`src/rtl/reg_read_arbiter.sv`:
```
// rtl/reg_read_arbiter.sv - round-robin arbiter sharing one register-bank read port among 4 clients
module reg_read_arbiter #(
    parameter int AW     = 5,
    parameter int DW     = 32,
    parameter int RD_LAT = 1
) (
    input  logic            clk,
    input  logic            rst_n,
    input  logic [3:0]      req,
    input  logic [4*AW-1:0] req_addr,
    output logic [3:0]      ack,
    output logic [DW-1:0]   rdata,
    output logic [1:0]      mux_sel,
    output logic            bank_rd_en,
    output logic [AW-1:0]   bank_rd_addr,
    input  logic [DW-1:0]   bank_rd_data,
    output logic            busy
);

    logic [3:0]              outstanding;
    logic [1:0]              ptr;
    logic [3:0]              elig;
    logic                    grant_vld;
    logic [1:0]              grant_idx;
    logic [3:0]              grant_oh;
    logic [AW-1:0]           grant_addr;
    logic [RD_LAT-1:0]       pipe_vld;
    logic [RD_LAT-1:0][1:0]  pipe_id;

    // Scan downwards so the last hit, i.e. the one closest to ptr, wins.
    always_comb begin
        elig      = req & ~outstanding;
        grant_vld = |elig;
        grant_idx = ptr;
        for (int k = 3; k >= 0; k--) begin
            if (elig[ptr + 2'(k)]) begin
                grant_idx = ptr + 2'(k);
            end
        end
        grant_oh   = 4'b0001 << grant_idx;
        grant_addr = req_addr[int'(grant_idx)*AW +: AW];
    end

    // The pipe tail lines up with bank_rd_data, so the return path stays combinational.
    always_comb begin
        ack   = 4'b0000;
        rdata = '0;
        if (pipe_vld[RD_LAT-1]) begin
            ack   = 4'b0001 << pipe_id[RD_LAT-1];
            rdata = bank_rd_data;
        end
    end

    assign busy = |outstanding;

    always_ff @(posedge clk or negedge rst_n) begin
        if (!rst_n) begin
            ptr          <= 2'd0;
            outstanding  <= 4'b0000;
            bank_rd_en   <= 1'b0;
            bank_rd_addr <= '0;
            mux_sel      <= 2'd0;
            pipe_vld     <= '0;
            pipe_id      <= '0;
        end else begin
            if (grant_vld) begin
                bank_rd_en   <= 1'b1;
                bank_rd_addr <= grant_addr;
                mux_sel      <= grant_idx;
                ptr          <= grant_idx + 2'd1;
            end else begin
                bank_rd_en   <= 1'b0;
            end

            // A grant never targets an id being acked: outstanding ids are not eligible.
            outstanding <= (outstanding & ~ack) | (grant_vld ? grant_oh : 4'b0000);

            pipe_vld[0] <= bank_rd_en;
            pipe_id[0]  <= mux_sel;
            for (int k = 1; k < RD_LAT; k++) begin
                pipe_vld[k] <= pipe_vld[k-1];
                pipe_id[k]  <= pipe_id[k-1];
            end
        end
    end

endmodule
```
`config.mk`:
```
export PLATFORM = asap7
export DESIGN_NAME = reg_read_arbiter
export DESIGN_NICKNAME = d
export VERILOG_FILES = /design/src/rtl/reg_read_arbiter.sv
export SDC_FILE = /design/constraint.sdc
export NUM_CORES = 1
export LEC_CHECK = 0
export ABC_AREA = 1
export BUFFER_PORTS_ARGS = -buffer_cell BUFx2_ASAP7_75t_R
export CAP_MARGIN = 0
export CORE_UTILIZATION = 44
export CORNER = BC
export CTS_BUF_LIST = BUFx4_ASAP7_75t_R BUFx8_ASAP7_75t_R
export CTS_CLUSTER_DIAMETER = 40
export CTS_CLUSTER_SIZE = 30
export DETAILED_ROUTE_END_ITERATION = 16
export GPL_TIMING_DRIVEN = 1
export HOLD_SLACK_MARGIN = 12.0
export PLACE_DENSITY = 0.8
export SLEW_MARGIN = 20
export SYNTH_ARGS = -nofsm -noshare
export SYNTH_HDL_FRONTEND = slang
export SYNTH_SLANG_ARGS = --single-unit
```
`constraint.sdc`:
```
# times in ps, capacitances in fF
create_clock -name clk -period 263 [get_ports clk]
set_clock_uncertainty 5 [all_clocks]
set_input_delay 26.3 -clock clk [delete_from_list [all_inputs] [get_ports clk]]
set_output_delay 26.3 -clock clk [all_outputs]
set_load 5 [all_outputs]
```
Word level (Yosys, flattened, before mapping). Index checks and enable logic that the tools add are counted.

Register bits: 17. Input bits: 58. Output and inout port bits: 45.

Add/subtract/negate cells: 4. Multipliers: 1. Magnitude comparators: 4. Shifts and indexed selects: 3. Muxes and demuxes: 16. Bitwise gates (word level): 5. Reduce and logical (&&, ||, !) cells: 2.

Operator list (count): $mux W32 (1); $shiftx A20 B6 Y5 (1); $lt A2 B3 Y1 const B (4); $and A4 B4 Y4 (2); $bmux W1 S2 (4); $mux W2 (4); $mux W4 (2); $not A4 Y4 (2); $reduce_or A4 Y1 (2); $shl A1 B2 Y4 const A (2); $mul A2 B3 Y5 const B (1); $mux W1 (5); $add A2 B1 Y2 const B (2); $add A2 B2 Y2 const B (2); $or A4 B4 Y4 (1).

Logic depth before layout (Yosys ltp). Gate-level depths: netlist of the first run.

Depth in word-level cells: 11. Mapped depth: 14. Gate-level depth less buffers: 12.

Worst setup path after synthesis of the first run. OpenSTA, ideal clock, no wires.

Path kind: reg-to-reg. From: reg ptr[0]. To: reg ptr[0]. Data arrival time: 237.8 ps. Required time: 243.3 ps. Slack: 5.5 ps. Cell stages (with the launch flop): 13. Buffers on the path: 3. Path through: DFFASRHQNx1 -> BUFx6f -> BUFx12f -> NAND2x1 -> AND3x1 -> NOR2x2 -> INVx1 -> OAI21x1 -> BUFx4f -> NAND2x2 -> NOR2x2 -> INVx1 -> OA21x2.

Longest elaborated chain between the ends: 8. Elaborated cells between the ends (all ways): 16. Classes of those cells: add/sub (4); mux (12).

Ends and longest elaborated chain: from (decl) (line 21) `logic [1:0] ptr;`; from (signal assigned) (line 70) `ptr <= grant_idx + 2'd1;`; $add A2 B2 Y2 (line 36, 37); $bmux W1 S2 (line 36) `if (elig[ptr + 2'(k)]) begin`; $mux W1 (not written as such) (line 36); $mux W2 (3 in a row) (line 36); $mux W2 * (line 36); $add A2 B1 Y2 * (line 70).

Every way passes the cells marked *; elsewhere a longest branch is shown, timed or not. The select of a mux whose other input is x is not followed. A chain may end at the register's enable or synchronous reset.

Final worst setup path of the first run.
From: reg ptr[0]. To: reg bank_rd_addr[3].

Longest elaborated chain between the ends: 9. Elaborated cells between the ends (all ways): 17. Classes of those cells: add/sub (3); mul (1); shift (1); mux (12).

Ends and longest elaborated chain: $add A2 B2 Y2 (line 36, 37); $bmux W1 S2 (line 36); $mux W1 (not written as such) (line 36); $mux W2 (3 in a row) (line 36); $mux W2 * (line 36); $mul A2 B3 Y5 * (line 41) `grant_addr = req_addr[int'(grant_idx)*AW +: AW];`; $shiftx A20 B6 Y5 * (line 41); to (signal assigned) (line 68) `bank_rd_addr <= grant_addr;`; to (decl) (line 15) `output logic [AW-1:0] bank_rd_addr,`.

Marked as above.

==> metrics.md, run 1 <==
| Metric | Value |
|---|---|
| Max-slew headroom | 82.2% |
| Worst setup EP type | register |
| Leading area contributor after synthesis | DFFASRHQNx1 |
| Final setup violation count | 0 |
| WS Path Type | reg -> reg |
| Boundary Pins | approximately 100 |
| Clock slew at reported path FFs | ~15 ps |
| Clock sink total | 17 |
| Placed insts | roughly 390 |
| P&R area growth vs syn | 48.0% |
| Non-filler cells, final | approximately 420 |
| Ys Warns | 1 |
| ANT nets after route | 0 |
| Total grt overflow | 0 |
| Placed cell areas | about 35 sq um |
| DRC | 0 |
| Nets | approximately 420 |
| Mapped cell area | approximately 25 sq um |
| DR iter-0 viols | 30 |
| Fin worst setup slack | 7.67 ps |
| Tmin final | about 260 ps |
| Hold WC Path Type | in -> reg |
| Die Y | 9.60 um |
| Most used standard cell by instance count after synthesis | AND2x2 |
| Cell Pwr Density | 4390 mW/mm^2 |
| Register bit total from synthesis | 17 |
| Syn Inst Count | roughly 210 |
| Seq/Total Area, Yosys | 25.4% |
| Finished Cell Area | approximately 38 sq um |
| Final wirelength | around 660 um |
| Fmax | between 3000 and 4000 MHz |
| Port bufs | 102 |
| Ys async rst share | between 90% and 100% |
| Vias in the first global route | about 2400 |
| Die width | roughly 9.6 um |
| Crit path DAT | 277 ps |
| First-pass iteration count of the detailed router | 4 |
| Final Cycle Share | between 90 and 100% |
| Clock Root Buffer | BUFx4 |
| First-pass GRT wire length | 1050 um |
| Synth unique cells | 27 |
| Final HPWL DP | 560 um |
| Outcome | finished clean |
| Largest net degree at the start of global routing | 33 |
| Final number of max-transition violations | 0 |
| Core area | between 50 and 60 sq um |
| Row count | 27 |
| Die Area | 92.1 sq um |
| CP Data Required Time | about 280 ps |
| Post-synth top area share | ~25% |
| Top cells by area, synth | DFFASRHQNx1 (25%), AND2x2 (13%), AOI21x1 (12%) |
| Max cap viols | 0 |
| Leakage power | approximately 25 nW |
| DR WL/cell | between 1.5 and 2 um |
| Clock Latency Late Sink | between 30 and 40 ps |
| Top FF cell, synth | DFFASRHQNx1 |
| Routability Congestion | 0.569 |
| CTS H-Tree Depth | 1 |
| Clock Path Buffers | 2 |
| VDD IR-drop max | about 1.7 mV |
| Least-Margin Pin Slew | around 57 ps |
| Diode count | 0 |
| Starting density of the core | about 46% |
| Syn Area/Cell | around 0.12 sq um |
| Num CTS Buffers | 3 |
| Layout cell share with drive strength beyond 1 | a little over half |
| Routed vias | approximately 2400 |
| Top cells by count, synth | AND2x2 (39), INVx1 (28), AOI21x1 (27) |
| CTS tree | done |
| Via density | roughly 5.7 |
| Final hold vios | 0 |
| Worst Hold Slack | 11.6 ps |
| Place WS | slightly below 5 ps |
| Total track usage | approximately 8.9% |
| Crit start category | register |
| Worst-path maximum fanout | 10 |
layer usage:
layer / track usage [%] / routed length (um)
M2: 16.6 / 206
M3: 20.0 / 328
M4: 2.69 / 49
M5: 3.86 / 74
M6: 0 / 0
M7: 0 / 0
critical path, cell delays in order (launching register included):
cell and delay [ps]:
DFFASRHQNx1 44, BUFx6f 19, BUFx3 17, XNOR2x1 23, OAI21x1 18, NAND2x1 15
AOI21x1 13, OAI21x1 24, BUFx6f 22, AND3x1 21, OAI21x1 9, AOI21x1 9
logic make-up (layout without fill, tap and decap cells):
kind of cell	count (synthesis)	after routing	share of synthesized area, %
AO/OA/AOI/OAI	55	55	25.1
XOR/XNOR	2	2	1.38
buffers and inverters	42	176	10.4
flip-flops	17	17	25.4
other	1	17	0.172
AND/OR/NAND/NOR	94	95	37.6
cell usage in the layout, fill, tap and decap left out, drive strengths merged:
master     count
AND2          39
AND3           9
AO21           3
AO22           1
AOI21         27
AOI22          1
BUF          145
DFFASRHQN     17
INV           31
NAND2         21
NAND3         12
NOR2          13
NOR3           1
OA21           4
OAI21         17
OAI22          2
TIEHI         17
XNOR2          1
XOR2           1
path summary, 6_finish.rpt:
kind,startpoint,to,slack (ps),depth (start not counted)
setup / recovery,ptr[0],bank_rd_addr[3],8,11
hold reg to reg,bank_rd_en,pipe_vld,29,1
hold / removal,req_addr[9],bank_rd_addr[4],12,5
max in group asynchronous,rst_n,bank_rd_addr[3],217,4
setup reg to reg,ptr[0],bank_rd_addr[3],8,11
min in group asynchronous,rst_n,mux_sel[1],22,4
flip-flops by register name, summed over array words and instances (netlist names):
| signal | count |
|---|---|
| bank_rd_en | 1 |
| pipe_id | 2 |
| ptr | 2 |
| pipe_vld | 1 |
| bank_rd_addr | 5 |
| outstanding | 4 |
| mux_sel | 2 |
through the flow:
stage | TNS [ps] | total power [mW] | util (%)
2_1_floorplan | 0 | 0.0760 | -
3_3_place_gp | 0 | 0.0989 | 63.7
6_report | 0 | 0.165 | 68.2
3_5_place_dp | 0 | 0.0990 | 63.7
4_1_cts | 0 | 0.165 | 67.0
5_1_grt | -0.129 | 0.169 | 68.2
layout make-up:
| type | count | area, sq um |
|---|---|---|
| clock buffers | 3 | 0.306 |
| clock inverters | 1 | 0.0583 |
| fillers | 305 | 17.5 |
| inverters | 30 | 1.34 |
| multi-input cells | 152 | 16.3 |
| flip-flops and latches | 17 | 6.44 |
| well taps | 54 | 1.57 |
| tie cells | 17 | 0.744 |
| repair buffers | 142 | 10.8 |
repair_timing:
action                                  in CTS  in global routing
gates resized for setup                      0                  2
setup buffers                                0                  6
hold buffers                                20                  0
endpoints found under the setup margin       0                  7
endpoints found under the hold margin       22                  0
report_power, final:
group          switching [mW]  internal, mW  total (mW)
Combinational          0.0153        0.0218      0.0371
Clock                  0.0325        0.0286      0.0612
Sequential                  0        0.0667      0.0667
Total                  0.0478         0.117       0.165
Power figures use the tool's default switching activity.
==> run 2: changes to the inputs <==
--- a/config.mk
+++ b/config.mk
@@ -8,7 +8,8 @@
 export ABC_AREA = 1
 export BUFFER_PORTS_ARGS = -buffer_cell BUFx2_ASAP7_75t_R
 export CAP_MARGIN = 0
-export CORE_UTILIZATION = 44
+export CORE_MARGIN = 1.5
+export CORE_UTILIZATION = 40
 export CORNER = BC
 export CTS_BUF_LIST = BUFx4_ASAP7_75t_R BUFx8_ASAP7_75t_R
 export CTS_CLUSTER_DIAMETER = 40
@@ -16,7 +17,7 @@
 export DETAILED_ROUTE_END_ITERATION = 16
 export GPL_TIMING_DRIVEN = 1
 export HOLD_SLACK_MARGIN = 12.0
-export PLACE_DENSITY = 0.8
+export PLACE_DENSITY = 0.74
 export SLEW_MARGIN = 20
 export SYNTH_ARGS = -nofsm -noshare
 export SYNTH_HDL_FRONTEND = slang
==> metrics.md, run 2 (synthesis results as in run 1) <==
| Metric | Value |
|---|---|
| Non-filler cells, final | 421 |
| Clock Root Buffer | BUFx4 |
| Crit path DAT | 276 ps |
| Die width | roughly 11 um |
| Placed cell areas | between 30 and 40 sq um |
| Outcome | finished clean |
| Tmin final | about 250 ps |
| Num CTS Buffers | 3 |
| Crit start category | register |
| Max cap viols | 0 |
| First-pass iteration count of the detailed router | 4 |
| DR WL/cell | ~1.6 um |
| Final setup violation count | 0 |
| NetSw | a little under 0.05 mW |
| Int Power | between 0.1 and 0.15 mW |
| Worst Hold Slack | ~16 ps |
| Via density | between 5 and 6 |
| Nets | between 400 and 500 |
| Worst Path Buf+Inv | 3 |
| CP max stage cell | DFFASRHQNx1 |
| Die Area | about 120 sq um |
| Least-Margin Pin Slew | between 60 and 70 ps |
| Core area | between 60 and 70 sq um |
| Largest reg by FF count | bank_rd_addr |
| M2 wire length | 228 um |
| Finished Cell Area | 37.7 sq um |
| Routed vias | about 2400 |
| Placed insts | 387 |
| Die Y | between 10 and 15 um |
| Switching share of power | between 20% and 30% |
| Final wirelength | 693 um |
| Leakage power | roughly 25 nW |
| VDD IR-drop max | about 1.8 mV |
| Vias in the first global route | about 2300 |
| Row count | 29 |
| Max reg flops | 5 |
| Clock slew at reported path FFs | around 16 ps |
| Critical path's most frequent cell | INVx1 |
| Final hold vios | 0 |
| Max-slew headroom | around 80% |
| Most frequent cells in the layout | BUFx2 (125), AND2x2 (39), INVx1 (28) |
| Cells along the critical path | AOI21x1, INVx1, AND3x1, NOR2x2, INVx1, OAI21x1, NAND2x2, BUFx4f, NAND2x1, NAND3x1 |
| Sequential group share of total power | between 40% and 50% |
| CP top delay family | simple AND/OR/NAND/NOR gates |
| Hold WC Path Type | in -> reg |
| Starting density of the core | around 41% |
| Final number of max-transition violations | 0 |
| Worst-path maximum fanout | 6 |
| Final HPWL DP | ~590 um |
| Routability Congestion | 0.535 |
| Clock Latency Late Sink | 38 ps |
| Clock sink total | 17 |
| Slowest stage delay, CP | 62 ps |
| Cell Pwr Density | around 4400 mW/mm^2 |
| Clock Path Buffers | 2 |
| Diode count | 0 |
| CTS H-Tree Depth | 1 |
| Final Cycle Share | 96.8% |
| Clk pwr share | 37.1% |
| DR iter-0 viols | 26 |
| Layout cell share with drive strength beyond 1 | 54.5% |
| Largest net degree at the start of global routing | 33 |
| Boundary Pins | roughly 100 |
| CTS tree | done |
| ANT nets after route | 0 |
| Total track usage | under 10% |
| M3 WL | 344 um |
| Total grt overflow | 0 |
| Worst setup EP type | register |
| Port bufs | 102 |
| First-pass GRT wire length | about 1100 um |
| M4 wire len | about 56 um |
| Largest regs | bank_rd_addr (5), outstanding (4) |
| DRC | 0 |
| Fmax | a little under 4000 MHz |
| Most common cell after layout, fill and taps aside | BUFx2 |
| WS Path Type | reg -> reg |
| Combinational power share | a little under a quarter |
| CP Data Required Time | ~280 ps |
| P&R area growth vs syn | 48.5% |
## run 2: cell types whose count changed in the layout (fill, tap and decap cells not counted)
| cell | change |
|---|---|
| BUFx3 | -1 |
| NAND2x1 | -1 |
| BUFx4f | +1 |
| BUFx2 | +3 |
| BUFx6f | -1 |
## run 2: timing repair
item	4_1_cts	5_1_grt
resized for setup	0	1
hold endpoints to repair	22	0
setup buffers	0	7
hold buffers	23	0
endpoints found under the setup margin	0	8
## run 2: power groups by stage
stage	Clock [mW]	Combinational, mW	Sequential [mW]
floorplan	0	0.00737	0.0686
CTS	0.0613	0.0375	0.0667
detailed placement	0	0.0304	0.0686
global route	0.0651	0.0396	0.0666
global placement	0	0.0303	0.0686
finish	0.0614	0.0376	0.0667
## run 2: metrics by stage
stage	worst slack (ps)	TNS (ps)	util (%)	power (mW)
after floorplan	5.52	0	-	0.0760
after CTS	1.97	0	59.6	0.166
after detailed placement	3.83	0	56.3	0.0990
after global routing	-0.461	-0.461	60.7	0.171
final	8.40	0	60.7	0.166
after global placement	6.46	0	56.3	0.0989
## run 2: final timing paths
check / start / endpoint / slack (ps) / depth (start not counted)
worst min register to register: bank_rd_en / pipe_vld / 29 / 1
worst max register to register: outstanding[3] / ptr[1] / 8 / 10
worst min-delay path: req_addr[16] / bank_rd_addr[1] / 16 / 5
min in group asynchronous: rst_n / mux_sel[0] / 21 / 4
worst max-delay path: outstanding[3] / ptr[1] / 8 / 10
max in group asynchronous: rst_n / ptr[0] / 218 / 4
## run 2: tightest hold or removal path: cells and delay by family
family                 cells  cell delay (ps)
and+or+nand+nor            3               25
buffers and inverters      1               12
AOI/OAI and AO/OA          1                9
## run 2: metal layers
layer | part of all wire [%] | vias up | GRT usage, %
M6 | 0 | 0 | 0
M1 | - | 953 | -
M7 | 0 | - | 0
M5 | 9.1 | 0 | 3.14
M3 | 50 | 158 | 15.5
M2 | 33 | 1165 | 13.0
M4 | 8.1 | 79 | 2.61
## run 2: cell type report
| type | instances | area (sq um) |
|---|---|---|
| clock inverters | 1 | 0.0583 |
| multi-input cells | 151 | 16.3 |
| repair buffers | 144 | 10.9 |
| clock buffers | 3 | 0.306 |
| fillers | 350 | 24.5 |
| flip-flops and latches | 17 | 6.44 |
| well taps | 58 | 1.69 |
| tie cells | 17 | 0.744 |
| inverters | 30 | 1.34 |
==> run 3: changes to the inputs <==
--- a/config.mk
+++ b/config.mk
@@ -11,7 +11,6 @@
 export CORE_MARGIN = 1.5
 export CORE_UTILIZATION = 40
 export CORNER = BC
-export CTS_BUF_LIST = BUFx4_ASAP7_75t_R BUFx8_ASAP7_75t_R
 export CTS_CLUSTER_DIAMETER = 40
 export CTS_CLUSTER_SIZE = 30
 export DETAILED_ROUTE_END_ITERATION = 16
==> metrics.md, run 3 (synthesis results as in run 1) <==
| Metric | Value |
|---|---|
| Max reg flops | 5 |
| Starting density of the core | between 40 and 50% |
| CP max stage cell | DFFASRHQNx1 |
| Crit path DAT | ~270 ps |
| Worst R2R Start | ptr[0] |
| Max-slew headroom | slightly below 80% |
| Final Cycle Share | a little under 100% |
| Core area | around 62 sq um |
| First-pass GRT wire length | between 1000 and 1500 um |
| Routability Congestion | between 0.5 and 0.6 |
| Placed insts | just under 400 |
| Hold WC Path Type | in -> reg |
| Most frequent cells in the layout | BUFx2 (117), AND2x2 (39), INVx1 (28) |
| Largest net degree at the start of global routing | 33 |
| P&R area growth vs syn | 46.1% |
| Post-layout util | about 60% |
| WS Path Type | reg -> reg |
| Final Power | between 0.15 and 0.2 mW |
| Min-delay src | req_addr[18] |
| Largest regs | bank_rd_addr (5), outstanding (4) |
| Clock sink total | 17 |
| Clock Path Buffers | 2 |
| Crit path depth | 13 |
| Num CTS Buffers | 3 |
| Leakage power | around 25 nW |
| Reg-to-reg endpoint | bank_rd_addr[4] |
| Routed vias | about 2300 |
| Final HPWL DP | around 590 um |
| Critical path's most frequent cell | AOI21x1 |
| FF-to-FF path depth | 13 |
| Die width | about 11 um |
| Diode count | 0 |
| Fmax | 3940 MHz |
| Largest reg by FF count | bank_rd_addr |
| Worst-path maximum fanout | 12 |
| CTS tree | done |
| First-pass iteration count of the detailed router | 4 |
| Via density | about 5.6 |
| DR WL/cell | approximately 1.6 um |
| Vias in the first global route | between 2000 and 2500 |
| Die Y | 11.0 um |
| Final hold vios | 0 |
| CP Launch Point | ptr[0] |
| Fin Setup TNS | 0 ps |
| Outcome | finished clean |
| Non-filler cells, final | ~410 |
| ANT nets after route | 0 |
| DR iter-0 viols | 31 |
| Slowest stage delay, CP | between 40 and 50 ps |
| CTS H-Tree Depth | 1 |
| Worst R2R Setup Slack | about 9.2 ps |
| Clock Latency Late Sink | about 33 ps |
| Nets | just over 400 |
| Cells along the critical path | BUFx6f, AOI21x1, INVx1, NAND2x1, NOR2x1, NOR2x2, INVx1, OAI21x1, NAND2x2, BUFx4f, AOI21x1, AOI21x1, AOI21x1 |
| Most common cell after layout, fill and taps aside | BUFx2 |
| Total grt overflow | 0 |
| Clock Root Buffer | BUFx2 |
| Port bufs | 102 |
| Row count | 29 |
| Max cap viols | 0 |
| Die Area | between 100 and 150 sq um |
| VDD IR-drop max | around 2.7 mV |
| Crit start category | register |
| DRC | 0 |
| Least-Margin Pin Slew | 65.8 ps |
| Boundary Pins | 103 |
| Layout cell share with drive strength beyond 1 | around 53% |
| Clock slew at reported path FFs | between 20 and 25 ps |
| Fin worst setup slack | slightly above 9 ps |
| Final number of max-transition violations | 0 |
| CP endpoint | bank_rd_addr[4] |
| Final wirelength | between 600 and 700 um |
| Tmin final | about 250 ps |
| CP top delay family | buffers and inverters |
| Cell Pwr Density | between 4000 and 5000 mW/mm^2 |
| CP Data Required Time | roughly 280 ps |
| Place WS | 3.83 ps |
| Worst setup EP type | register |
| Final setup violation count | 0 |
| Worst Path Buf+Inv | 4 |
| Cells on Worst Hold Path | 4 |
| Total track usage | about 6.8% |
[run 3: cell count changes in the layout (fill, tap and decap cells not counted), sizes merged]
cell | previous run | this run
INV | 31 | 30
BUF | 147 | 138
[run 3: worst min-delay path by stage]
stage and to:
6_report bank_rd_addr[3], 2_1_floorplan bank_rd_addr[0], 3_5_place_dp pipe_vld, 5_1_grt bank_rd_addr[3], 3_3_place_gp pipe_vld, 4_1_cts bank_rd_addr[3]
[run 3: timing repair]
item	in CTS	in global routing
setup endpoints to repair	0	9
endpoints found under the hold margin	21	1
setup buffers	0	8
resized for setup	0	1
hold buffers	11	1
[run 3: cell type report]
| class | count | area (sq um) |
|---|---|---|
| fill | 348 | 25.1 |
| multi-input combinational | 151 | 16.3 |
| inverter | 30 | 1.34 |
| clock buffer | 4 | 0.452 |
| sequential | 17 | 6.44 |
| tie | 17 | 0.744 |
| tap | 58 | 1.69 |
| timing repair buffer | 134 | 10.1 |
[run 3: per-stage QoR]
stage,area (sq um),hold WS (ps)
after floorplan,26.1,4.40
after global placement,35.0,27.8
after detailed placement,35.0,28.2
after CTS,36.3,12.1
after global routing,37.1,12.3
final,37.1,12.5
[run 3: layer usage]
| metal | up-vias | share of wire [%] | routed length [um] | GRT usage, % |
|---|---|---|---|---|
| M7 | - | 0 | 0 | 0 |
| M6 | 0 | 0 | 0 | 0 |
| M5 | 0 | 9.3 | 63 | 3.11 |
| M4 | 77 | 8.3 | 56 | 2.28 |
| M3 | 164 | 49 | 332 | 14.6 |
| M2 | 1121 | 33 | 227 | 13.1 |
| M1 | 933 | - | - | - |
[run 3: report_power, final]
part,internal (mW),switching (mW)
Clock,0.0411,0.0321
Combinational,0.0195,0.0145
Sequential,0.0663,0
[run 3: tightest hold or removal path, stage by stage]
cell and delay [ps]:
BUFx2 11, AND3x1 11, OAI21x1 9, AOI21x1 7
